Note: the PDK is modified. The flow below ran on ASAP7 with modified .lib files, in which the cells' delays, pin capacitances and power were randomly rescaled. The results are therefore not those of the original ASAP7. The other PDK files (.lef, .gds, wire RC) are unchanged.

### config.mk
export PLATFORM = asap7
export DESIGN_NAME = gpu_host_driver
export DESIGN_NICKNAME = d
export VERILOG_FILES = /design/src/rtl/gpu_ctrl_pkg.sv /design/src/rtl/gpu_host_driver_ack_timeout_timer.sv /design/src/rtl/gpu_host_driver.sv
export SDC_FILE = /design/constraint.sdc
export NUM_CORES = 1
export LEC_CHECK = 0
export ABC_AREA = 1
export ABC_CLOCK_PERIOD_IN_PS = 960
export BC_NLDM_LIB_FILES = /design/modified/asap7sc7p5t_AO_RVT_FF_nldm_211120.lib /design/modified/asap7sc7p5t_INVBUF_RVT_FF_nldm_220122.lib /design/modified/asap7sc7p5t_OA_RVT_FF_nldm_211120.lib /design/modified/asap7sc7p5t_SIMPLE_RVT_FF_nldm_211120.lib /design/modified/asap7sc7p5t_SEQ_RVT_FF_nldm_220123.lib
export BUFFER_PORTS_ARGS = -buffer_cell BUFx3_ASAP7_75t_R
export CAP_MARGIN = 20
export CORE_MARGIN = 1.5
export CORE_UTILIZATION = 55
export CORNER = BC
export CTS_BUF_LIST = BUFx16f_ASAP7_75t_R
export CTS_CLUSTER_SIZE = 25
export DETAILED_ROUTE_END_ITERATION = 8
export PLACE_DENSITY_LB_ADDON = 0.05
export SLEW_MARGIN = 20
export SYNTH_ARGS = -nofsm -noshare
export SYNTH_HDL_FRONTEND = slang
export SYNTH_SLANG_ARGS = --single-unit
### constraint.sdc
# times in ps, capacitances in fF
create_clock -name clk -period 960 [get_ports clk]
set_input_delay 144 -clock clk [delete_from_list [all_inputs] [get_ports clk]]
set_output_delay 144 -clock clk [all_outputs]
set_load 0.5 [all_outputs]
### src/rtl/gpu_ctrl_pkg.sv
// Opcodes, request kinds and driver state codes shared by the GPU controller and the host driver.
// No logic of its own; pure definitions and two small decode helpers.
package gpu_ctrl_pkg;

  localparam logic [31:0] OP_NOP           = 32'd0;
  localparam logic [31:0] OP_COPY_TO_GPU   = 32'd1;
  localparam logic [31:0] OP_COPY_FROM_GPU = 32'd2;
  localparam logic [31:0] OP_KERNEL_LAUNCH = 32'd3;
  localparam logic [31:0] OP_OPERAND       = 32'd4;

  typedef enum logic [1:0] {
    REQ_COPY_TO_GPU   = 2'd0,
    REQ_COPY_FROM_GPU = 2'd1,
    REQ_LAUNCH        = 2'd2,
    REQ_RESERVED      = 2'd3
  } req_op_e;

  typedef logic [3:0] state_t;

  localparam state_t ST_IDLE       = 4'd0;
  localparam state_t ST_ISSUE_OP   = 4'd1;
  localparam state_t ST_WAIT_OP    = 4'd2;
  localparam state_t ST_ISSUE_CNT  = 4'd3;
  localparam state_t ST_WAIT_CNT   = 4'd4;
  localparam state_t ST_ISSUE_DATA = 4'd5;
  localparam state_t ST_WAIT_DATA  = 4'd6;
  localparam state_t ST_RECV_DATA  = 4'd7;
  localparam state_t ST_DONE       = 4'd8;

  function automatic logic [31:0] opcode_for(req_op_e op);
    case (op)
      REQ_COPY_TO_GPU:   return OP_COPY_TO_GPU;
      REQ_COPY_FROM_GPU: return OP_COPY_FROM_GPU;
      REQ_LAUNCH:        return OP_KERNEL_LAUNCH;
      default:           return OP_NOP;
    endcase
  endfunction

  // States in which the driver is waiting on the GPU and the ack timer runs.
  function automatic logic is_wait_state(state_t s);
    return (s == ST_WAIT_OP) || (s == ST_WAIT_CNT) ||
           (s == ST_WAIT_DATA) || (s == ST_RECV_DATA);
  endfunction

endpackage

### src/rtl/gpu_host_driver_ack_timeout_timer.sv
// Ack watchdog: counts enabled cycles, expired on the timeout_cycles-th one; held at zero when disabled.
// Latency 0 (expired is combinational from the count); no backpressure.
module ack_timeout_timer #(
  parameter int timeout_cycles = 1024
) (
  input  logic clk,
  input  logic rst,
  input  logic clear,
  input  logic enable,
  output logic expired
);

  localparam int cnt_width = $clog2(timeout_cycles + 1);
  localparam logic [cnt_width-1:0] last_cnt = cnt_width'(timeout_cycles - 1);

  logic [cnt_width-1:0] cnt_q;

  always_ff @(posedge clk or posedge rst) begin
    if (rst) begin
      cnt_q <= '0;
    end else if (!enable || clear) begin
      cnt_q <= '0;
    end else if (cnt_q != last_cnt) begin
      cnt_q <= cnt_q + cnt_width'(1);
    end
  end

  // An ack in the same cycle restarts the count rather than expiring it.
  assign expired = enable && !clear && (cnt_q == last_cnt);

endmodule

### src/rtl/gpu_host_driver.sv
// Host-side initiator turning block requests into the GPU controller's issue/ack word stream.
// Accept->first issue 1 cycle, final ack->done 1 cycle; write stream stalls in ISSUE_DATA, reads have no backpressure.
module gpu_host_driver
  import gpu_ctrl_pkg::*;
#(
  parameter int data_width     = 32,
  parameter int count_width    = 16,
  parameter int timeout_cycles = 1024
) (
  input  logic                   clk,
  input  logic                   rst,
  input  logic                   req_valid,
  output logic                   req_ready,
  input  logic [1:0]             req_op,
  input  logic [data_width-1:0]  req_addr,
  input  logic [count_width-1:0] req_count,
  input  logic                   wr_valid,
  input  logic [data_width-1:0]  wr_data,
  output logic                   wr_ready,
  output logic                   rd_valid,
  output logic [data_width-1:0]  rd_data,
  output logic                   done,
  output logic                   err,
  output logic [31:0]            cpu_recv_instr,
  output logic [data_width-1:0]  cpu_in_data,
  input  logic [data_width-1:0]  cpu_out_data,
  input  logic                   cpu_out_ack
);

  state_t                 state_q, state_d;
  req_op_e                op_q;
  logic [data_width-1:0]  addr_q;
  logic [count_width-1:0] remaining_q;
  logic                   err_q;

  logic accept;
  logic in_wait;
  logic tmo_expired;
  logic timeout_abort;
  logic data_ack;
  logic last_word;

  assign req_ready     = (state_q == ST_IDLE) && !rst;
  assign accept        = req_valid && req_ready;
  assign in_wait       = is_wait_state(state_q);
  assign timeout_abort = tmo_expired && !cpu_out_ack;
  assign data_ack      = cpu_out_ack &&
                         ((state_q == ST_WAIT_DATA) || (state_q == ST_RECV_DATA));
  assign last_word     = (remaining_q == count_width'(1));

  ack_timeout_timer #(
    .timeout_cycles(timeout_cycles)
  ) u_ack_timer (
    .clk    (clk),
    .rst    (rst),
    .clear  (cpu_out_ack),
    .enable (in_wait),
    .expired(tmo_expired)
  );

  always_comb begin
    state_d = state_q;
    case (state_q)
      ST_IDLE: begin
        if (accept) begin
          state_d = (req_op_e'(req_op) == REQ_RESERVED) ? ST_DONE : ST_ISSUE_OP;
        end
      end
      ST_ISSUE_OP: state_d = ST_WAIT_OP;
      ST_WAIT_OP: begin
        if (cpu_out_ack) begin
          state_d = (op_q == REQ_LAUNCH) ? ST_DONE : ST_ISSUE_CNT;
        end else if (timeout_abort) begin
          state_d = ST_DONE;
        end
      end
      ST_ISSUE_CNT: state_d = ST_WAIT_CNT;
      ST_WAIT_CNT: begin
        if (cpu_out_ack) begin
          if (remaining_q == '0) begin
            state_d = ST_DONE;
          end else if (op_q == REQ_COPY_TO_GPU) begin
            state_d = ST_ISSUE_DATA;
          end else begin
            state_d = ST_RECV_DATA;
          end
        end else if (timeout_abort) begin
          state_d = ST_DONE;
        end
      end
      // Waiting on the host write stream is deliberately untimed.
      ST_ISSUE_DATA: begin
        if (wr_valid) begin
          state_d = ST_WAIT_DATA;
        end
      end
      ST_WAIT_DATA: begin
        if (cpu_out_ack) begin
          state_d = last_word ? ST_DONE : ST_ISSUE_DATA;
        end else if (timeout_abort) begin
          state_d = ST_DONE;
        end
      end
      ST_RECV_DATA: begin
        if (cpu_out_ack) begin
          state_d = last_word ? ST_DONE : ST_RECV_DATA;
        end else if (timeout_abort) begin
          state_d = ST_DONE;
        end
      end
      ST_DONE: state_d = ST_IDLE;
      default: state_d = ST_IDLE;
    endcase
  end

  always_ff @(posedge clk or posedge rst) begin
    if (rst) begin
      state_q     <= ST_IDLE;
      op_q        <= REQ_COPY_TO_GPU;
      addr_q      <= '0;
      remaining_q <= '0;
      err_q       <= 1'b0;
    end else begin
      state_q <= state_d;
      if (accept) begin
        op_q        <= req_op_e'(req_op);
        addr_q      <= req_addr;
        remaining_q <= req_count;
      end else if (data_ack) begin
        remaining_q <= remaining_q - count_width'(1);
      end
      if (state_q == ST_DONE) begin
        err_q <= 1'b0;
      end else if (timeout_abort) begin
        err_q <= 1'b1;
      end
    end
  end

  // The word count still holds the request value when it is issued.
  always_comb begin
    cpu_recv_instr = OP_NOP;
    cpu_in_data    = '0;
    case (state_q)
      ST_ISSUE_OP: begin
        cpu_recv_instr = opcode_for(op_q);
        cpu_in_data    = addr_q;
      end
      ST_ISSUE_CNT: begin
        cpu_recv_instr = OP_OPERAND;
        cpu_in_data    = data_width'(remaining_q);
      end
      ST_ISSUE_DATA: begin
        if (wr_valid) begin
          cpu_recv_instr = OP_OPERAND;
          cpu_in_data    = wr_data;
        end
      end
      default: begin
        cpu_recv_instr = OP_NOP;
        cpu_in_data    = '0;
      end
    endcase
  end

  assign wr_ready = (state_q == ST_ISSUE_DATA);
  assign rd_valid = (state_q == ST_RECV_DATA) && cpu_out_ack;
  assign rd_data  = rd_valid ? cpu_out_data : '0;
  assign done     = (state_q == ST_DONE);
  assign err      = (state_q == ST_DONE) && err_q;

endmodule

### asap7_excerpts/config.mk
# Some lines of asap7/config.mk
# The design's config.mk overrides what is set with ?=.
export DONT_USE_CELLS          = *x1p*_ASAP7* *xp*_ASAP7*
export DONT_USE_CELLS          += SDF* ICG*
export IO_PLACER_H             ?= M4
export IO_PLACER_V             ?= M5
export MIN_ROUTING_LAYER       ?= M2
export MIN_CLK_ROUTING_LAYER   ?= M4
export MAX_ROUTING_LAYER       ?= M7
### asap7_excerpts/tech.lef
# Some lines of asap7/lef/asap7_tech_1x_201209.lef
LAYER M2
  TYPE ROUTING ;
  DIRECTION HORIZONTAL ;
  WIDTH 0.018 ;
  PITCH 0.045 0.036 ;
END M2
LAYER M3
  TYPE ROUTING ;
  DIRECTION VERTICAL ;
  PITCH 0.036 ;
  WIDTH 0.018 ;
END M3
LAYER M4
  TYPE ROUTING ;
  DIRECTION HORIZONTAL ;
  PITCH 0.048 ;
  WIDTH 0.024 ;
END M4
LAYER M5
  TYPE ROUTING ;
  DIRECTION VERTICAL ;
  PITCH 0.048 ;
  WIDTH 0.024 ;
END M5
LAYER M6
  TYPE ROUTING ;
  DIRECTION HORIZONTAL ;
  PITCH 0.064 ;
  WIDTH 0.032 ;
END M6
LAYER M7
  TYPE ROUTING ;
  DIRECTION VERTICAL ;
  PITCH 0.064 ;
  WIDTH 0.032 ;
  TYPE ROUTING ;
  DIRECTION VERTICAL ;
END M7
# Some lines of asap7/lef/asap7sc7p5t_28_R_1x_220121a.lef
SITE asap7sc7p5t
  CLASS CORE ;
  SIZE 0.054 BY 0.270 ;
END asap7sc7p5t
### asap7_excerpts/setRC.tcl
# Some lines of asap7/setRC.tcl
# kohm/um and fF/um, for estimates until the routed wires are extracted.
set_layer_rc -layer M2 -resistance 4.62311E-02 -capacitance 1.84542E-01
set_layer_rc -layer M3 -resistance 3.63251E-02 -capacitance 1.53955E-01
set_layer_rc -layer M4 -resistance 2.03083E-02 -capacitance 1.89434E-01
set_layer_rc -layer M5 -resistance 1.93005E-02 -capacitance 1.71593E-01
set_layer_rc -layer M6 -resistance 1.18619E-02 -capacitance 1.76146E-01
set_layer_rc -layer M7 -resistance 1.25311E-02 -capacitance 1.47030E-01
set_wire_rc -signal -resistance 3.23151E-02 -capacitance 1.73323E-01
set_wire_rc -clock -resistance 5.13971E-02 -capacitance 1.44549E-01
### asap7_excerpts/modified/cells.lib
/* modified .lib (not the original values) */
/* Excerpt of the modified library that the flow read. Cells: for some kinds of gate, the type with
   the most total area after synthesis (run 1). It also covers part of the worst setup path after
   synthesis (run 1). Some of that path's arcs have their delay table, with only the index points
   near the path's slews and loads. The other tables are samples, cut to their first index points.
   Units and nominal conditions, the same in each file, are given once. Everything else is left out.
   */
/* /design/modified/asap7sc7p5t_AO_RVT_FF_nldm_211120.lib (modified) */
library (asap7sc7p5t_AO_RVT_FF_nldm_211120) {
  delay_model : table_lookup;
  capacitive_load_unit (1,ff);
  leakage_power_unit : "1pW";
  time_unit : "1ps";
  voltage_unit : "1V";
  nom_voltage : 0.77;
  lu_table_template (delay_template_7x7_x1) {
    variable_1 : input_net_transition;
    variable_2 : total_output_net_capacitance;
  }
  power_lut_template (power_template_7x7_x1) {
    variable_1 : input_transition_time;
    variable_2 : total_output_net_capacitance;
  }
  cell (AO21x1_ASAP7_75t_R) {
    area : 0.08748;
    leakage_power () {
      value : 52.4897;
    }
    pin (Y) {
      direction : output;
      function : "(A1 * A2) + (B)";
      internal_power () {
        related_pin : "B";
        when : "(!A1 * !A2)";
        rise_power (power_template_7x7_x1) {
          index_1 ("5, 10, 20");
          index_2 ("0.72, 1.44, 2.88");
          values ( \
            "0.0697553, 0.0730369, 0.0758828", \
            "0.0664059, 0.0691062, 0.0720518", \
            "0.0644448, 0.0668926, 0.0700034" \
          );
        }
      }
    }
    pin (A1) {
      direction : input;
      capacitance : 0.694409;
    }
    pin (A2) {
      direction : input;
      capacitance : 0.710274;
    }
    pin (B) {
      direction : input;
      capacitance : 0.710599;
    }
  }
  cell (AOI21x1_ASAP7_75t_R) {
    area : 0.11664;
    pin (Y) {
      direction : output;
      function : "(!A1 * !B) + (!A2 * !B)";
      timing () {
        related_pin : "A1";
        timing_sense : negative_unate;
        timing_type : combinational;
        cell_rise (delay_template_7x7_x1) {
          index_1 ("10, 20");
          index_2 ("0.36, 0.72");
          values ( \
            "7.25377, 8.46334", \
            "8.60445, 9.99721" \
          );
        }
      }
    }
    pin (A1) {
      direction : input;
      capacitance : 1.38856;
    }
    pin (A2) {
      direction : input;
      capacitance : 1.22054;
    }
    pin (B) {
      direction : input;
      capacitance : 1.39061;
    }
  }
}
/* /design/modified/asap7sc7p5t_INVBUF_RVT_FF_nldm_220122.lib (modified) */
library (asap7sc7p5t_INVBUF_RVT_FF_nldm_211120) {
  lu_table_template (delay_template_7x7_x1) {
    variable_1 : input_net_transition;
    variable_2 : total_output_net_capacitance;
  }
  cell (BUFx2_ASAP7_75t_R) {
    area : 0.0729;
    leakage_power () {
      value : 34.7914;
    }
    pin (Y) {
      direction : output;
      function : "A";
    }
    pin (A) {
      direction : input;
      capacitance : 0.478945;
    }
  }
  cell (BUFx6f_ASAP7_75t_R) {
    area : 0.1458;
    pin (Y) {
      direction : output;
      function : "A";
      timing () {
        related_pin : "A";
        timing_sense : positive_unate;
        timing_type : combinational;
        cell_fall (delay_template_7x7_x1) {
          index_1 ("40, 80");
          index_2 ("5.76, 11.52");
          values ( \
            "41.3397, 46.5296", \
            "52.9479, 58.5294" \
          );
        }
      }
    }
    pin (A) {
      direction : input;
      capacitance : 1.10652;
    }
  }
  cell (INVx1_ASAP7_75t_R) {
    area : 0.04374;
    leakage_power () {
      value : 18.5912;
    }
    pin (Y) {
      direction : output;
      function : "!A";
      timing () {
        related_pin : "A";
        timing_sense : negative_unate;
        timing_type : combinational;
        cell_fall (delay_template_7x7_x1) {
          index_1 ("5, 10");
          index_2 ("11.52, 23.04, 46.08");
          values ( \
            "47.8252, 90.5945, 176.227", \
            "50.3217, 93.0844, 178.657" \
          );
        }
      }
    }
    pin (A) {
      direction : input;
      capacitance : 0.567484;
    }
  }
  cell (INVx5_ASAP7_75t_R) {
    area : 0.10206;
    pin (Y) {
      direction : output;
      function : "!A";
      timing () {
        related_pin : "A";
        timing_sense : negative_unate;
        timing_type : combinational;
        cell_fall (delay_template_7x7_x1) {
          index_1 ("80, 160");
          index_2 ("5.76, 11.52, 23.04");
          values ( \
            "23.1009, 33.8852, 50.354", \
            "28.4492, 42.8481, 64.9307" \
          );
        }
      }
    }
    pin (A) {
      direction : input;
      capacitance : 2.67959;
    }
  }
}
/* /design/modified/asap7sc7p5t_OA_RVT_FF_nldm_211120.lib (modified) */
library (asap7sc7p5t_OA_RVT_FF_nldm_211120) {
  lu_table_template (delay_template_7x7_x1) {
    variable_1 : input_net_transition;
    variable_2 : total_output_net_capacitance;
  }
  cell (OA21x2_ASAP7_75t_R) {
    area : 0.10206;
    pin (Y) {
      direction : output;
      function : "(A1 * B) + (A2 * B)";
      timing () {
        related_pin : "A2";
        timing_sense : positive_unate;
        timing_type : combinational;
        cell_fall (delay_template_7x7_x1) {
          index_1 ("10, 20");
          index_2 ("1.44, 2.88, 5.76");
          values ( \
            "31.4552, 35.6417, 42.7279", \
            "36.615, 40.8218, 47.8919" \
          );
        }
      }
    }
    pin (A1) {
      direction : input;
      capacitance : 0.537971;
    }
    pin (A2) {
      direction : input;
      capacitance : 0.564186;
    }
    pin (B) {
      direction : input;
      capacitance : 0.553599;
    }
  }
  cell (OAI21x1_ASAP7_75t_R) {
    area : 0.11664;
    leakage_power () {
      value : 48.5345;
    }
    pin (Y) {
      direction : output;
      function : "(!A1 * !A2) + (!B)";
    }
    pin (A1) {
      direction : input;
      capacitance : 1.07811;
    }
    pin (A2) {
      direction : input;
      capacitance : 0.93866;
    }
    pin (B) {
      direction : input;
      capacitance : 1.19963;
    }
  }
}
/* /design/modified/asap7sc7p5t_SIMPLE_RVT_FF_nldm_211120.lib (modified) */
library (asap7sc7p5t_SIMPLE_RVT_FF_nldm_250407) {
  lu_table_template (delay_template_7x7) {
    variable_1 : input_net_transition;
    variable_2 : total_output_net_capacitance;
  }
  power_lut_template (power_template_7x7) {
    variable_1 : input_transition_time;
    variable_2 : total_output_net_capacitance;
  }
  cell (AND2x2_ASAP7_75t_R) {
    area : 0.08748;
    cell_leakage_power : 38.3836;
    leakage_power () {
      value : 38.3836;
    }
    pin (Y) {
      direction : output;
      function : "(A * B)";
      timing () {
        related_pin : "A";
        timing_sense : positive_unate;
        timing_type : combinational;
        cell_rise (delay_template_7x7) {
          index_1 ("5, 10, 20");
          index_2 ("1.44, 2.88");
          values ( \
            "22.4295, 26.2701", \
            "23.9266, 27.7635", \
            "26.5984, 30.4557" \
          );
        }
      }
      internal_power () {
        related_pin : "B";
        rise_power (power_template_7x7) {
          index_1 ("5, 10, 20");
          index_2 ("1.44, 2.88, 5.76");
          values ( \
            "0.306061, 0.316282, 0.326119", \
            "0.301433, 0.310367, 0.3212", \
            "0.295609, 0.301135, 0.312738" \
          );
        }
      }
    }
    pin (A) {
      direction : input;
      capacitance : 0.644701;
    }
    pin (B) {
      direction : input;
      capacitance : 0.657793;
    }
  }
  cell (NAND2x1_ASAP7_75t_R) {
    area : 0.08748;
    cell_leakage_power : 28.4789;
    leakage_power () {
      value : 28.4789;
    }
    pin (Y) {
      direction : output;
      function : "(!A) + (!B)";
    }
    pin (A) {
      direction : input;
      capacitance : 1.0574;
    }
    pin (B) {
      direction : input;
      capacitance : 1.05894;
    }
  }
  cell (NAND3x2_ASAP7_75t_R) {
    area : 0.2916;
    pin (Y) {
      direction : output;
      function : "(!A) + (!B) + (!C)";
      timing () {
        related_pin : "B";
        timing_sense : negative_unate;
        timing_type : combinational;
        cell_rise (delay_template_7x7) {
          index_1 ("80, 160, 320");
          index_2 ("5.76, 11.52, 23.04");
          values ( \
            "41.5696, 54.2356, 74.6712", \
            "57.3619, 74.0752, 100.636", \
            "82.0188, 103.671, 138.171" \
          );
        }
      }
    }
    pin (A) {
      direction : input;
      capacitance : 2.83328;
    }
    pin (B) {
      direction : input;
      capacitance : 2.76452;
    }
    pin (C) {
      direction : input;
      capacitance : 2.56495;
    }
  }
  cell (NOR2x1_ASAP7_75t_R) {
    area : 0.08748;
    cell_leakage_power : 38.0745;
    leakage_power () {
      value : 38.0745;
    }
    pin (Y) {
      direction : output;
      function : "(!A * !B)";
      timing () {
        related_pin : "A";
        timing_sense : negative_unate;
        timing_type : combinational;
        cell_rise (delay_template_7x7) {
          index_1 ("5, 10");
          index_2 ("0.72, 1.44, 2.88");
          values ( \
            "11.395, 14.5675, 20.7726", \
            "13.4417, 16.7155, 22.9517" \
          );
        }
      }
    }
    pin (A) {
      direction : input;
      capacitance : 1.13302;
    }
    pin (B) {
      direction : input;
      capacitance : 1.14836;
    }
  }
  cell (OR2x2_ASAP7_75t_R) {
    area : 0.08748;
    cell_leakage_power : 70.4873;
    leakage_power () {
      value : 70.4873;
    }
    pin (Y) {
      direction : output;
      function : "(A) + (B)";
      timing () {
        related_pin : "A";
        timing_sense : positive_unate;
        timing_type : combinational;
        cell_rise (delay_template_7x7) {
          index_1 ("5, 10");
          index_2 ("1.44, 2.88");
          values ( \
            "22.1397, 25.7904", \
            "24.5588, 28.2001" \
          );
        }
      }
    }
    pin (A) {
      direction : input;
      capacitance : 0.694684;
    }
    pin (B) {
      direction : input;
      capacitance : 0.692171;
    }
  }
  cell (TIEHIx1_ASAP7_75t_R) {
    area : 0.04374;
    cell_leakage_power : 0.501611;
    leakage_power () {
      value : 0.501611;
    }
    pin (H) {
      direction : output;
      function : "1";
    }
  }
  cell (XOR2x2_ASAP7_75t_R) {
    area : 0.16038;
    cell_leakage_power : 93.0548;
    leakage_power () {
      value : 93.0548;
    }
    pin (Y) {
      direction : output;
      function : "(A * !B) + (!A * B)";
      timing () {
        related_pin : "A";
        timing_sense : non_unate;
        timing_type : combinational;
        cell_rise (delay_template_7x7) {
          index_1 ("5, 10, 20");
          index_2 ("1.44, 2.88");
          values ( \
            "34.7369, 38.6246", \
            "36.9435, 40.8373", \
            "40.781, 44.6781" \
          );
        }
      }
    }
    pin (A) {
      direction : input;
      capacitance : 1.06553;
    }
    pin (B) {
      direction : input;
      capacitance : 1.15746;
    }
  }
}
/* /design/modified/asap7sc7p5t_SEQ_RVT_FF_nldm_220123.lib (modified) */
library (asap7sc7p5t_SEQ_RVT_FF_nldm_220123) {
  lu_table_template (delay_template_7x7) {
    variable_1 : input_net_transition;
    variable_2 : total_output_net_capacitance;
  }
  power_lut_template (passive_power_template_7x1) {
    variable_1 : input_transition_time;
  }
  cell (DFFASRHQNx1_ASAP7_75t_R) {
    area : 0.37908;
    leakage_power () {
      value : 123.936;
    }
    pin (QN) {
      direction : output;
      function : "IQN";
      timing () {
        related_pin : "CLK";
        timing_sense : non_unate;
        timing_type : rising_edge;
        cell_rise (delay_template_7x7) {
          index_1 ("5, 10, 20");
          index_2 ("0.72, 1.44");
          values ( \
            "41.3772, 45.3329", \
            "43.0741, 47.0411", \
            "46.1068, 50.0743" \
          );
        }
      }
    }
    pin (CLK) {
      direction : input;
      capacitance : 0.558499;
      internal_power () {
        when : "(!D * !RESETN * !SETN * !QN)";
        rise_power (passive_power_template_7x1) {
          index_1 ("5, 10");
          values ( \
            "0.20739, 0.204389" \
          );
        }
      }
    }
    pin (D) {
      direction : input;
      capacitance : 0.692006;
    }
    pin (RESETN) {
      direction : input;
      capacitance : 0.891229;
    }
    pin (SETN) {
      direction : input;
      capacitance : 1.29255;
    }
    ff (IQN,IQNN) {
      clear : "!SETN";
      clocked_on : "CLK";
      next_state : "!D";
      preset : "!RESETN";
    }
  }
}
Results with the modified .lib:
## The excerpt's cells in the synthesized netlist (run 1)

Instances and area:

| cell | count | total area (um^2) |
|---|---|---|
| DFFASRHQNx1 | 66 | 25.019 |
| AND2x2 | 80 | 6.998 |
| AO21x1 | 75 | 6.561 |
| NAND2x1 | 46 | 4.024 |
| BUFx2 | 48 | 3.499 |
| INVx1 | 78 | 3.412 |
| AOI21x1 | 23 | 2.683 |
| NOR2x1 | 21 | 1.837 |
| OAI21x1 | 10 | 1.166 |
| XOR2x2 | 7 | 1.123 |
| OA21x2 | 7 | 0.714 |
| OR2x2 | 6 | 0.525 |
| NAND3x2 | 1 | 0.292 |
| BUFx6f | 1 | 0.146 |
| INVx5 | 1 | 0.102 |
| TIEHIx1 | 1 | 0.044 |
| types not in the excerpt (22) | 93 | 11.037 |
| total | 564 | 69.182 |

## Slew, load and delay along the worst setup path after synthesis (run 1)

No wires, ideal clock.

| launch | value |
|---|---|
| path kind | input to register |
| input arrival | 144.0 ps |

Arcs:

| cell | pins | edges | input transition (ps) | load capacitance (fF) | arc delay (ps) |
|---|---|---|---|---|---|
| INVx1 | A->Y | rise->fall | 0.0 | 63.35 | 238.0 |
| NAND3x2 | B->Y | fall->rise | 498.5 | 9.13 | 125.4 |
| INVx5 | A->Y | rise->fall | 131.8 | 8.43 | 32.6 |
| BUFx6f | A->Y | fall->fall | 48.2 | 6.50 | 44.4 |
| OA21x2 | A2->Y | fall->fall | 19.1 | 1.39 | 36.0 |
| AOI21x1 | A1->Y | fall->rise | 14.4 | 0.69 | 9.0 |

| end of the path | value |
|---|---|
| arrival time | 629.5 ps |
| data required time | 942.9 ps |
| setup slack | 313.3 ps |

Results with the modified .lib:
==> results of run 1 <==
-- final cells by class --
cell class | count | area [um2] | area share
inverters | 89 | 4.18 | 0.0453
clock inverters | 5 | 0.671 | 0.00726
well taps | 82 | 2.39 | 0.0259
clock buffers | 11 | 3.53 | 0.0382
tie cells | 95 | 4.16 | 0.0450
multi-input cells | 349 | 35.5 | 0.384
repair buffers | 193 | 17.0 | 0.184
flip-flops and latches | 66 | 25.0 | 0.271
-- flip-flops by register name (all words and copies together) (netlist names) --
| register | flops |
|---|---|
| state_q | 4 |
| op_q | 2 |
| remaining_q | 16 |
| addr_q | 32 |
| err_q | 1 |
| u_ack_timer.cnt_q | 11 |
-- routing by layer --
layer,vias to the layer above,GRT usage,part of all wire
M3,526,0.222,0.47
M5,0,0.0556,0.069
M7,-,0,0
M1,2186,-,-
M2,2946,0.234,0.32
M6,0,0,0
M4,114,0.0423,0.14
-- logic make-up (layout without fill, tap and decap cells) --
logic type,after synthesis,in the layout
xor+xnor,8,8
buf+inv,147,298
flops,66,66
compound gates,159,159
other cells,2,95
simple gates,182,182
-- power by group --
part           leakage, nW  internal [mW]  switching, mW
registers             4.77         0.0935         0.0292
clock network         1.64         0.0818         0.0521
logic                 20.9          0.105          0.164
total                 27.3          0.281          0.246
-- placed cells by master (no fill, tap or decap), types with 2 or more instances in the layout --
master                   netlist  layout
NAND2x2_ASAP7_75t_R            6       6
INVx2_ASAP7_75t_R              7       7
AOI21x1_ASAP7_75t_R           23      23
TIEHIx1_ASAP7_75t_R            1      66
INVx3_ASAP7_75t_R              2       5
OA21x2_ASAP7_75t_R             7       7
NOR2x2_ASAP7_75t_R             5       5
DFFASRHQNx1_ASAP7_75t_R       66      66
AO21x1_ASAP7_75t_R            75      75
NOR2x1_ASAP7_75t_R            21      21
TIELOx1_ASAP7_75t_R            1      29
AO32x1_ASAP7_75t_R            33      33
NAND2x1_ASAP7_75t_R           46      46
XOR2x2_ASAP7_75t_R             7       7
BUFx16f_ASAP7_75t_R            0      11
OR2x2_ASAP7_75t_R              6       6
AO22x1_ASAP7_75t_R             2       2
OAI21x1_ASAP7_75t_R           10      10
INVx1_ASAP7_75t_R             78      77
AO31x2_ASAP7_75t_R             2       2
AND3x1_ASAP7_75t_R             6       6
OR3x1_ASAP7_75t_R              3       3
BUFx3_ASAP7_75t_R              9     191
AND2x2_ASAP7_75t_R            80      80
BUFx6f_ASAP7_75t_R             1       2
NAND3x1_ASAP7_75t_R            5       5
AO221x1_ASAP7_75t_R            3       3
INVx5_ASAP7_75t_R              1       3
-- worst max-delay path, cell delays in order (launching register included) --
cell and delay (ps):
DFFASRHQNx1_ASAP7_75t_R 69, INVx2_ASAP7_75t_R 28, NAND2x1_ASAP7_75t_R 26, NOR2x1_ASAP7_75t_R 33
BUFx6f_ASAP7_75t_R 46, BUFx6f_ASAP7_75t_R 40, AO32x1_ASAP7_75t_R 31, AO21x1_ASAP7_75t_R 19
BUFx3_ASAP7_75t_R 26
-- metrics by stage --
stage	setup WS [ps]	utilization
2_1_floorplan	313	-
3_3_place_gp	436	0.711
3_5_place_dp	428	0.711
4_1_cts	401	0.745
5_1_grt	412	0.747
6_report	425	0.747
-- worst max-delay path by stage --
stage / endpoint / depth (start not counted) / slack [ps] / start
floorplan: remaining_q[15]$_DFFE_PP0P_ / 6 / 313 / rst
global placement: rd_data[9] / 5 / 436 / cpu_out_ack
detailed placement: rd_data[3] / 5 / 428 / cpu_out_ack
CTS: cpu_in_data[1] / 6 / 401 / state_q[0]$_DFFE_PP0P_
global route: rd_data[10] / 6 / 412 / state_q[3]$_DFFE_PP0P_
finish: cpu_in_data[2] / 8 / 425 / state_q[0]$_DFFE_PP0P_
==> flow_summary_export.csv, run 1 <==
group,metric,value,unit
detailed_routing,initialDrtViolationCount,188,
floorplan,io_pins,220,
timing,layout_min_cycle_time,535,ps
setup_path,path_class,"flip-flop to output port",
global_routing,global_route.usage.total,0.112,
place,postPlaceCellArea,87.9,um2
yosys,average_footprint_of_a_synthesized_cell,0.123,um2
power_and_ir_drop,power.density,5690,nW/um2
detailed_routing,postRouteWirelength,1.87,mm
yosys,synth-xor-area-share,0.0185,
layout,areaGrowthSynthToFinish,33.6,%
hold_path,holdCritStartpoint,"err_q$_DFFE_PP0P_",
global_routing,grt_pass1_vias,5523,
cts,number_of_levels_in_the_clock_h_tree,3,
layout,antennaDiodeCount,0,
detailed_routing,route.detailed.wl_per_inst,2.11,um
global_routing,grt_pass1_wl,2.86,mm
yosys,yosys_register_bits,66,
cts,cts_hold_buf,0,
yosys,synth.top_cells.by_count,"AND2x2_ASAP7_75t_R, INVx1_ASAP7_75t_R, AO21x1_ASAP7_75t_R",
yosys,postSynth.asyncResetShare,1.00,
detailed_routing,drt_drc_violations_left,0,
detailed_routing,routed-wl-m3,879,um
floorplan,die_width,14.2,um
floorplan,coreArea,124,um2
place,gpl.final_weighted_congestion,0.541,
cts,worst_skew_pair.late_latency,68,ps
yosys,synth-simple-area-share,0.252,
timing,timing.hold.ws,44.7,ps
power_and_ir_drop,max-vdd-ir-drop,4.22,mV
layout,final_cell_count_without_fillers,890,
timing,worst_slew_pin_slew,249,ps
yosys,synthesis.instances,564,
detailed_routing,detail_route.vias_per_cell,6.49,
hold_path,hold_class,"flip-flop to flip-flop",
layout,n_fill_cell,660,
power_and_ir_drop,cellLeakagePower,27.3,nW
yosys,yosysTopAreaCellShare,0.362,
setup_path,cp_launch_type,"flip-flop",
floorplan,dieHeight,14.2,um
setup_path,regToRegEndpoint,"remaining_q[15]$_DFFE_PP0P_",
timing,fin_setup_tns,0,ps
hold_path,min_delay_worst_endpoint,"err_q$_DFFE_PP0P_",
setup_path,worstReg2RegStart,"state_q[0]$_DFFE_PP0P_",
place,place_inst,872,
place,place.detailed.hpwl,1.48,mm
timing,timing.final.crit_share,0.557,
yosys,synth_comb_area_leader,"simple AND/OR/NAND/NOR gates",
global_routing,pin_count_of_the_biggest_net_entering_global_routing,56,
detailed_routing,wl_m2,604,um
timing,max_freq,1.87,GHz
layout,final_nets,922,
yosys,yosysWarningCount,1,
detailed_routing,drt.antenna.violating_nets,0,
timing,max-slew-margin-rel,0.222,
yosys,synth_ff_type,"DFFASRHQNx1_ASAP7_75t_R",
yosys,synth_adder_area_share,0,
layout,design_area,92.4,um2
cts,cts.sinks,66,
setup_path,register_to_register_path_depth,7,
detailed_routing,first_pass_iters,4,
place,io_buffer_count,190,
floorplan,fp-row-count,41,
detailed_routing,total_number_of_vias,5772,
timing,slew_violations,0,
setup_path,worst_reg2reg_setup_slack,498,ps
timing,hold_viol_final,0,
cts,root_buffer,"BUFx16f_ASAP7_75t_R",
yosys,synth.distinct_cells,38,
hold_path,hold-path-cell-count,1,
power_and_ir_drop,total_power,0.526,mW
detailed_routing,route.m4.wl,259,um
yosys,ys_top_cells_by_area,"DFFASRHQNx1_ASAP7_75t_R, AND2x2_ASAP7_75t_R, AO21x1_ASAP7_75t_R",
outcome,outcome,"finished clean",
cts,postCtsSetupBuffers,0,
cts,cts.clk_slew.worst_paths,16,ps
cts,post_cts.resized_instances,0,
yosys,synth-compound-area-share,0.243,
yosys,yosysSeqAreaShare,0.362,
global_routing,grt-ovfl-total,0,
setup_path,required,816,ps
yosys,synth_area,69.2,um2
cts,tritoncts.num_buffers,9,
timing,setup_viol,0,
setup_path,critPathMaxFanout,17,
setup_path,crit_path_end_kind,"output port",
setup_path,worst_ep_arrival_time,391,ps
timing,timing.clock.skew,4.46,ps
cts,clock_path_buffers,2,
floorplan,start_util,0.559,
yosys,netlist.top_cell.by_area,"DFFASRHQNx1_ASAP7_75t_R",
yosys,cell_with_the_most_instances_after_synthesis,"AND2x2_ASAP7_75t_R",
layout,drive_above_1_share,0.418,
job,timing.max_cap.violations,0,
timing,rsz0062_at_grt,"false",
cts,tritoncts,"done",
floorplan,design.die.area,202,um2
Power figures use the tool's default switching activity.
==> run 2, diff against run 1 <==
Settings changed: ABC_CLOCK_PERIOD_IN_PS 960 to 460, CORE_UTILIZATION 55 to 46.
Clock period 960 ps to 460 ps, I/O delays scaled along.
Results with the modified .lib:
==> run 2 against run 1 <==
- count of clock-buffer cells in the layout is 1 higher
- clock skew is 0.58 ps higher
- highest routed layer unchanged
- flip-flop and latch count stayed put
- largest cell class unchanged
- critical endpoint is now cpu_in_data[15]
==> flow_summary_export.csv, run 2 (same netlist as run 1, synthesis figures left out) <==
group,metric,value,unit
outcome,outcome,"finished clean",
setup_path,required,391,ps
cts,tritoncts.num_buffers,9,
timing,setup_viol,0,
setup_path,crit_path_end_kind,"output port",
layout,final_cell_count_without_fillers,897,
floorplan,fp-row-count,44,
setup_path,critical_path_max_stage_delay,74,ps
detailed_routing,route.m4.wl,229,um
power_and_ir_drop,power.density,11900,nW/um2
power_and_ir_drop,cellLeakagePower,27.5,nW
timing,layout_min_cycle_time,457,ps
layout,drive_above_1_share,0.419,
timing,rsz0062_at_grt,"true",
timing,timing.final.crit_share,0.993,
detailed_routing,route.detailed.wl_per_inst,2.11,um
timing,worst_slew_pin_slew,169,ps
setup_path,path_class,"flip-flop to output port",
detailed_routing,total_number_of_vias,5716,
global_routing,pin_count_of_the_biggest_net_entering_global_routing,69,
cts,cts.clk_slew.worst_paths,17,ps
detailed_routing,detail_route.vias_per_cell,6.37,
layout,antennaDiodeCount,0,
detailed_routing,drt.antenna.violating_nets,0,
timing,timing.clock.skew,5.04,ps
timing,hold_viol_final,0,
cts,root_buffer,"BUFx16f_ASAP7_75t_R",
place,place_inst,881,
cts,worst_skew_pair.late_latency,69,ps
layout,layout_top_registers,"addr_q (32), remaining_q (16), u_ack_timer.cnt_q (11)",
floorplan,design.die.area,233,um2
layout,layout.cells.most_common_list,"BUFx3_ASAP7_75t_R, AND2x2_ASAP7_75t_R, INVx1_ASAP7_75t_R",
timing,fin_setup_tns,0,ps
detailed_routing,postRouteWirelength,1.89,mm
hold_path,hold_class,"input pin to flip-flop",
layout,final_nets,923,
setup_path,critPathMaxFanout,36,
setup_path,worst_ep_arrival_time,388,ps
layout,largest_reg_flops,32,
setup_path,timing.critical_path.cells,"INVx2, NAND2x1, INVx1, AND2x2, AO32x1, AO21x1, BUFx3",
power_and_ir_drop,total_power,1.10,mW
place,io_buffer_count,190,
layout,commonest_non_fill_non_tap_cell_in_the_layout,"BUFx3_ASAP7_75t_R",
job,timing.max_cap.violations,0,
timing,timing.hold.ws,19.0,ps
cts,post_cts.resized_instances,0,
floorplan,coreArea,145,um2
timing,max_freq,2.19,GHz
floorplan,dieHeight,15.3,um
setup_path,cp_launch_type,"flip-flop",
cts,clock_path_buffers,2,
detailed_routing,routed-wl-m3,863,um
global_routing,grt_pass1_vias,5467,
global_routing,global_route.usage.total,0.0986,
timing,slew_violations,0,
layout,n_fill_cell,823,
floorplan,die_width,15.3,um
timing,max-slew-margin-rel,0.473,
detailed_routing,drt_drc_violations_left,0,
place,gpl.final_weighted_congestion,0.591,
cts,cts.sinks,66,
global_routing,grt_pass1_wl,2.90,mm
floorplan,io_pins,220,
detailed_routing,wl_m2,695,um
cts,tritoncts,"done",
power_and_ir_drop,max-vdd-ir-drop,3.56,mV
setup_path,critical-path-slowest-cell,"AND2x2_ASAP7_75t_R",
place,place.detailed.hpwl,1.51,mm
layout,largest_register_by_flop_count,"addr_q",
global_routing,grt-ovfl-total,0,
layout,areaGrowthSynthToFinish,33.9,%
floorplan,start_util,0.477,
detailed_routing,initialDrtViolationCount,122,
cts,number_of_levels_in_the_clock_h_tree,3,
detailed_routing,first_pass_iters,3,
==> run 2: cell types whose count changed in the layout (fill, tap and decap cells not counted), sizes merged <==
cell     change
BUF          +2
CKINVDC      -1
==> run 2: path summary, 6_finish.rpt <==
kind / cells past startpoint / slack (ps) / from / to
min in group asynchronous: 3 / 70 / rst / addr_q[27]$_DFFE_PP0P_
worst min-delay path: 2 / 19 / req_addr[9] / addr_q[9]$_DFFE_PP0P_
worst min register to register: 1 / 45 / err_q$_DFFE_PP0P_ / err_q$_DFFE_PP0P_
worst max register to register: 7 / 99 / state_q[2]$_DFFE_PP0P_ / remaining_q[12]$_DFFE_PP0P_
worst max-delay path: 7 / 3 / state_q[0]$_DFFE_PP0P_ / cpu_in_data[15]
max in group asynchronous: 3 / 343 / rst / addr_q[4]$_DFFE_PP0P_
==> run 2: power breakdown <==
group / internal, mW / switching, mW / leakage, nW
Combinational: 0.215 / 0.340 / 21.0
Sequential: 0.195 / 0.0614 / 4.77
Clock: 0.183 / 0.106 / 1.66
==> run 2: area by class of cell <==
cell class,instances,area [um2],share of cell area
multi-input cells,349,35.5,0.383
flip-flops and latches,66,25.0,0.270
repair buffers,194,17.1,0.185
inverters,89,4.18,0.0452
tie cells,95,4.16,0.0449
clock buffers,12,3.85,0.0416
well taps,88,2.57,0.0277
clock inverters,4,0.262,0.00283
==> run 2: what timing repair did <==
item	4_1_cts	5_1_grt
setup buffers	0	0
hold buffers	0	0
endpoints found under the setup margin	0	48
==> run 2: worst max-delay path: cells and delay by family, from the launching register on <==
| kind | cells | cell delay, ps |
|---|---|---|
| DFF | 1 | 70 |
| and+or+nand+nor | 2 | 100 |
| AOI/OAI and AO/OA | 2 | 62 |
| buffers and inverters | 3 | 76 |
==> run 2: stage by stage <==
step | cell area, um2 | setup slack, ps | util
after CTS | 92.6 | 5.20 | 0.639
after global placement | 88.5 | 86.1 | 0.610
after detailed placement | 88.5 | 79.5 | 0.610
after floorplan | 73.3 | 54.5 | -
after global routing | 92.6 | -13.1 | 0.639
final | 92.6 | 3.33 | 0.639
==> run 2: layer usage <==
layer  GRT usage  share of wire  up-vias
M1             -              -     2188
M2         0.211           0.37     2994
M3         0.191           0.46      429
M4        0.0441           0.12      105
M5        0.0370          0.055        0
M6             0              0        0
M7             0              0        -
==> run 3, diff against run 2 <==
Settings changed: ABC_CLOCK_PERIOD_IN_PS 460 to 450, CORE_UTILIZATION 46 to 51.
Clock period 460 ps to 450 ps, I/O delays scaled along.
Results with the modified .lib:
==> run 3 against run 2 <==
- the flow now finishes with violations (negative setup slack)
- final area is 0.91% lower
- count of clock-buffer cells in the layout is 2 lower
- worst hold slack worse by 0.77 ps
- total power is 1.3% lower
- utilization is 5.8 points higher
- cell count is 0.56% lower
- critical path type unchanged
- critical endpoint is now rd_data[17]
- largest power group unchanged
- highest routed layer unchanged
==> flow_summary_export.csv, run 3 (same netlist as run 1, synthesis figures left out) <==
group,metric,value,unit
power_and_ir_drop,power.density,11800,nW/um2
detailed_routing,detail_route.vias_per_cell,6.37,
power_and_ir_drop,seqPwrFrac,0.241,
place,gpl.final_weighted_congestion,0.585,
floorplan,fp-row-count,42,
timing,layout_min_cycle_time,453,ps
setup_path,timing.critical_path.cells,"INVx2, NOR2x2, NAND2x2, NOR3x2, AND2x2, BUFx3",
floorplan,design.die.area,215,um2
setup_path,path_class,"flip-flop to output port",
layout,finish.utilization,0.697,
power_and_ir_drop,net-switching-power,0.511,mW
floorplan,io_pins,220,
layout,drive_above_1_share,0.416,
global_routing,grt_pass1_vias,5500,
setup_path,critical_path_max_stage_delay,76,ps
timing,hold_viol_final,0,
global_routing,grt-ovfl-total,0,
outcome,outcome,"finished, violations left",
timing,timing.final.crit_share,1.01,
layout,final_nets,923,
timing,timing.hold.ws,18.2,ps
layout,commonest_non_fill_non_tap_cell_in_the_layout,"BUFx3_ASAP7_75t_R",
layout,areaGrowthSynthToFinish,32.6,%
power_and_ir_drop,clkPwrFrac,0.237,
detailed_routing,drt_drc_violations_left,0,
power_and_ir_drop,power_report.internal_total,0.576,mW
hold_path,hold_class,"input pin to flip-flop",
cts,clock_path_buffers,2,
timing,setup_viol,13,
layout,largest_reg_flops,32,
setup_path,crit_path_end_kind,"output port",
setup_path,cp_launch_type,"flip-flop",
cts,tritoncts.num_buffers,9,
detailed_routing,route.detailed.wl_per_inst,2.07,um
detailed_routing,initialDrtViolationCount,168,
layout,final_cell_count_without_fillers,892,
setup_path,worst_ep_arrival_time,386,ps
setup_path,required,383,ps
timing,max-slew-margin-rel,0.436,
timing,finalWorstSetupSlack,-3.10,ps
cts,cts.clk_slew.worst_paths,16,ps
layout,largest_register_by_flop_count,"addr_q",
timing,slew_violations,0,
cts,cts.sinks,66,
setup_path,setup.worst_path.end,"rd_data[17]",
setup_path,worst_reg2reg_setup_slack,76,ps
outcome,violations_in_the_final_reports,"negative setup slack",
timing,worst_slew_pin_slew,180,ps
power_and_ir_drop,p_comb_frac,0.522,
floorplan,dieHeight,14.6,um
cts,number_of_levels_in_the_clock_h_tree,3,
power_and_ir_drop,fraction_of_power_spent_switching_nets,0.470,
timing,timing.clock.skew,4.85,ps
detailed_routing,first_pass_iters,4,
layout,antennaDiodeCount,0,
setup_path,worstReg2RegStart,"state_q[2]$_DFFE_PP0P_",
cts,post_cts.resized_instances,0,
place,place_inst,877,
cts,postCtsSetupBuffers,0,
power_and_ir_drop,total_power,1.09,mW
global_routing,pin_count_of_the_biggest_net_entering_global_routing,47,
global_routing,global_route.usage.total,0.104,
cts,worst_skew_pair.late_latency,69,ps
setup_path,regToRegEndpoint,"remaining_q[12]$_DFFE_PP0P_",
setup_path,register_to_register_path_depth,7,
detailed_routing,drt.antenna.violating_nets,0,
power_and_ir_drop,cellLeakagePower,27.1,nW
timing,max_freq,2.21,GHz
cts,root_buffer,"BUFx16f_ASAP7_75t_R",
place,io_buffer_count,190,
detailed_routing,total_number_of_vias,5681,
floorplan,die_width,14.6,um
cts,tritoncts,"done",
timing,rsz0062_at_grt,"true",
place,place.detailed.hpwl,1.50,mm
layout,layout_top_registers,"addr_q (32), remaining_q (16), u_ack_timer.cnt_q (11)",
detailed_routing,postRouteWirelength,1.85,mm
setup_path,critical-path-slowest-cell,"NOR3x2_ASAP7_75t_R",
floorplan,start_util,0.525,
power_and_ir_drop,max-vdd-ir-drop,4.18,mV
layout,layout.cells.most_common_list,"BUFx3_ASAP7_75t_R, AND2x2_ASAP7_75t_R, INVx1_ASAP7_75t_R",
timing,fin_setup_tns,-25.9,ps
setup_path,crit_path_start,"state_q[3]$_DFFE_PP0P_",
layout,n_fill_cell,746,
setup_path,critPathMaxFanout,34,
global_routing,grt_pass1_wl,2.82,mm
floorplan,coreArea,132,um2
job,timing.max_cap.violations,0,
[run 3: how the worst min path moves through the flow]
| stage | depth (start not counted) | startpoint | end |
|---|---|---|---|
| after floorplan | 1 | err_q$_DFFE_PP0P_ | err_q$_DFFE_PP0P_ |
| after global placement | 1 | err_q$_DFFE_PP0P_ | err_q$_DFFE_PP0P_ |
| after detailed placement | 1 | err_q$_DFFE_PP0P_ | err_q$_DFFE_PP0P_ |
| after CTS | 2 | req_addr[11] | addr_q[11]$_DFFE_PP0P_ |
| after global routing | 2 | req_addr[27] | addr_q[27]$_DFFE_PP0P_ |
| final | 2 | req_addr[11] | addr_q[11]$_DFFE_PP0P_ |
[run 3: power groups by stage]
stage,registers (mW),clock network [mW],logic (mW)
after detailed placement,0.265,0,0.564
after floorplan,0.252,0,0.446
after global routing,0.267,0.266,0.601
after CTS,0.262,0.259,0.568
final,0.262,0.258,0.567
after global placement,0.265,0,0.559
[run 3: area by class of cell]
type                            count  area (um2)  area share
Clock buffer                       10        3.21      0.0350
Tie cell                           95        4.16      0.0453
Clock inverter                      5       0.292     0.00318
Inverter                           89        4.18      0.0456
Multi-Input combinational cell    349        35.5       0.387
Timing Repair Buffer              194        17.0       0.185
Tap cell                           84        2.45      0.0267
Sequential cell                    66        25.0       0.273
[run 3: metrics by stage]
stage	area, um2	setup slack (ps)
2_1_floorplan	73.3	46.0
3_3_place_gp	88.3	50.5
3_5_place_dp	88.3	46.9
4_1_cts	91.8	0.109
5_1_grt	91.8	-16.5
6_report	91.8	-3.10
[run 3: worst max-delay path: cells and delay by family, from the launching register on]
family | cells | cell delay (ps)
flops | 1 | 61
buf+inv | 2 | 51
simple gates | 4 | 195
[run 3: metal layers]
metal	global-route usage	vias up	wire (um)	part of all wire
M5	0.0432	0	117	0.063
M7	0	-	0	0
M6	0	0	0	0
M1	-	2187	-	-
M2	0.219	2950	639	0.35
M3	0.195	442	819	0.44
M4	0.0558	102	271	0.15
[run 3: what timing repair did]
action | 4_1_cts | 5_1_grt
hold buffers | 0 | 0
pin swaps | 1 | 10
setup endpoints to repair | 1 | 48
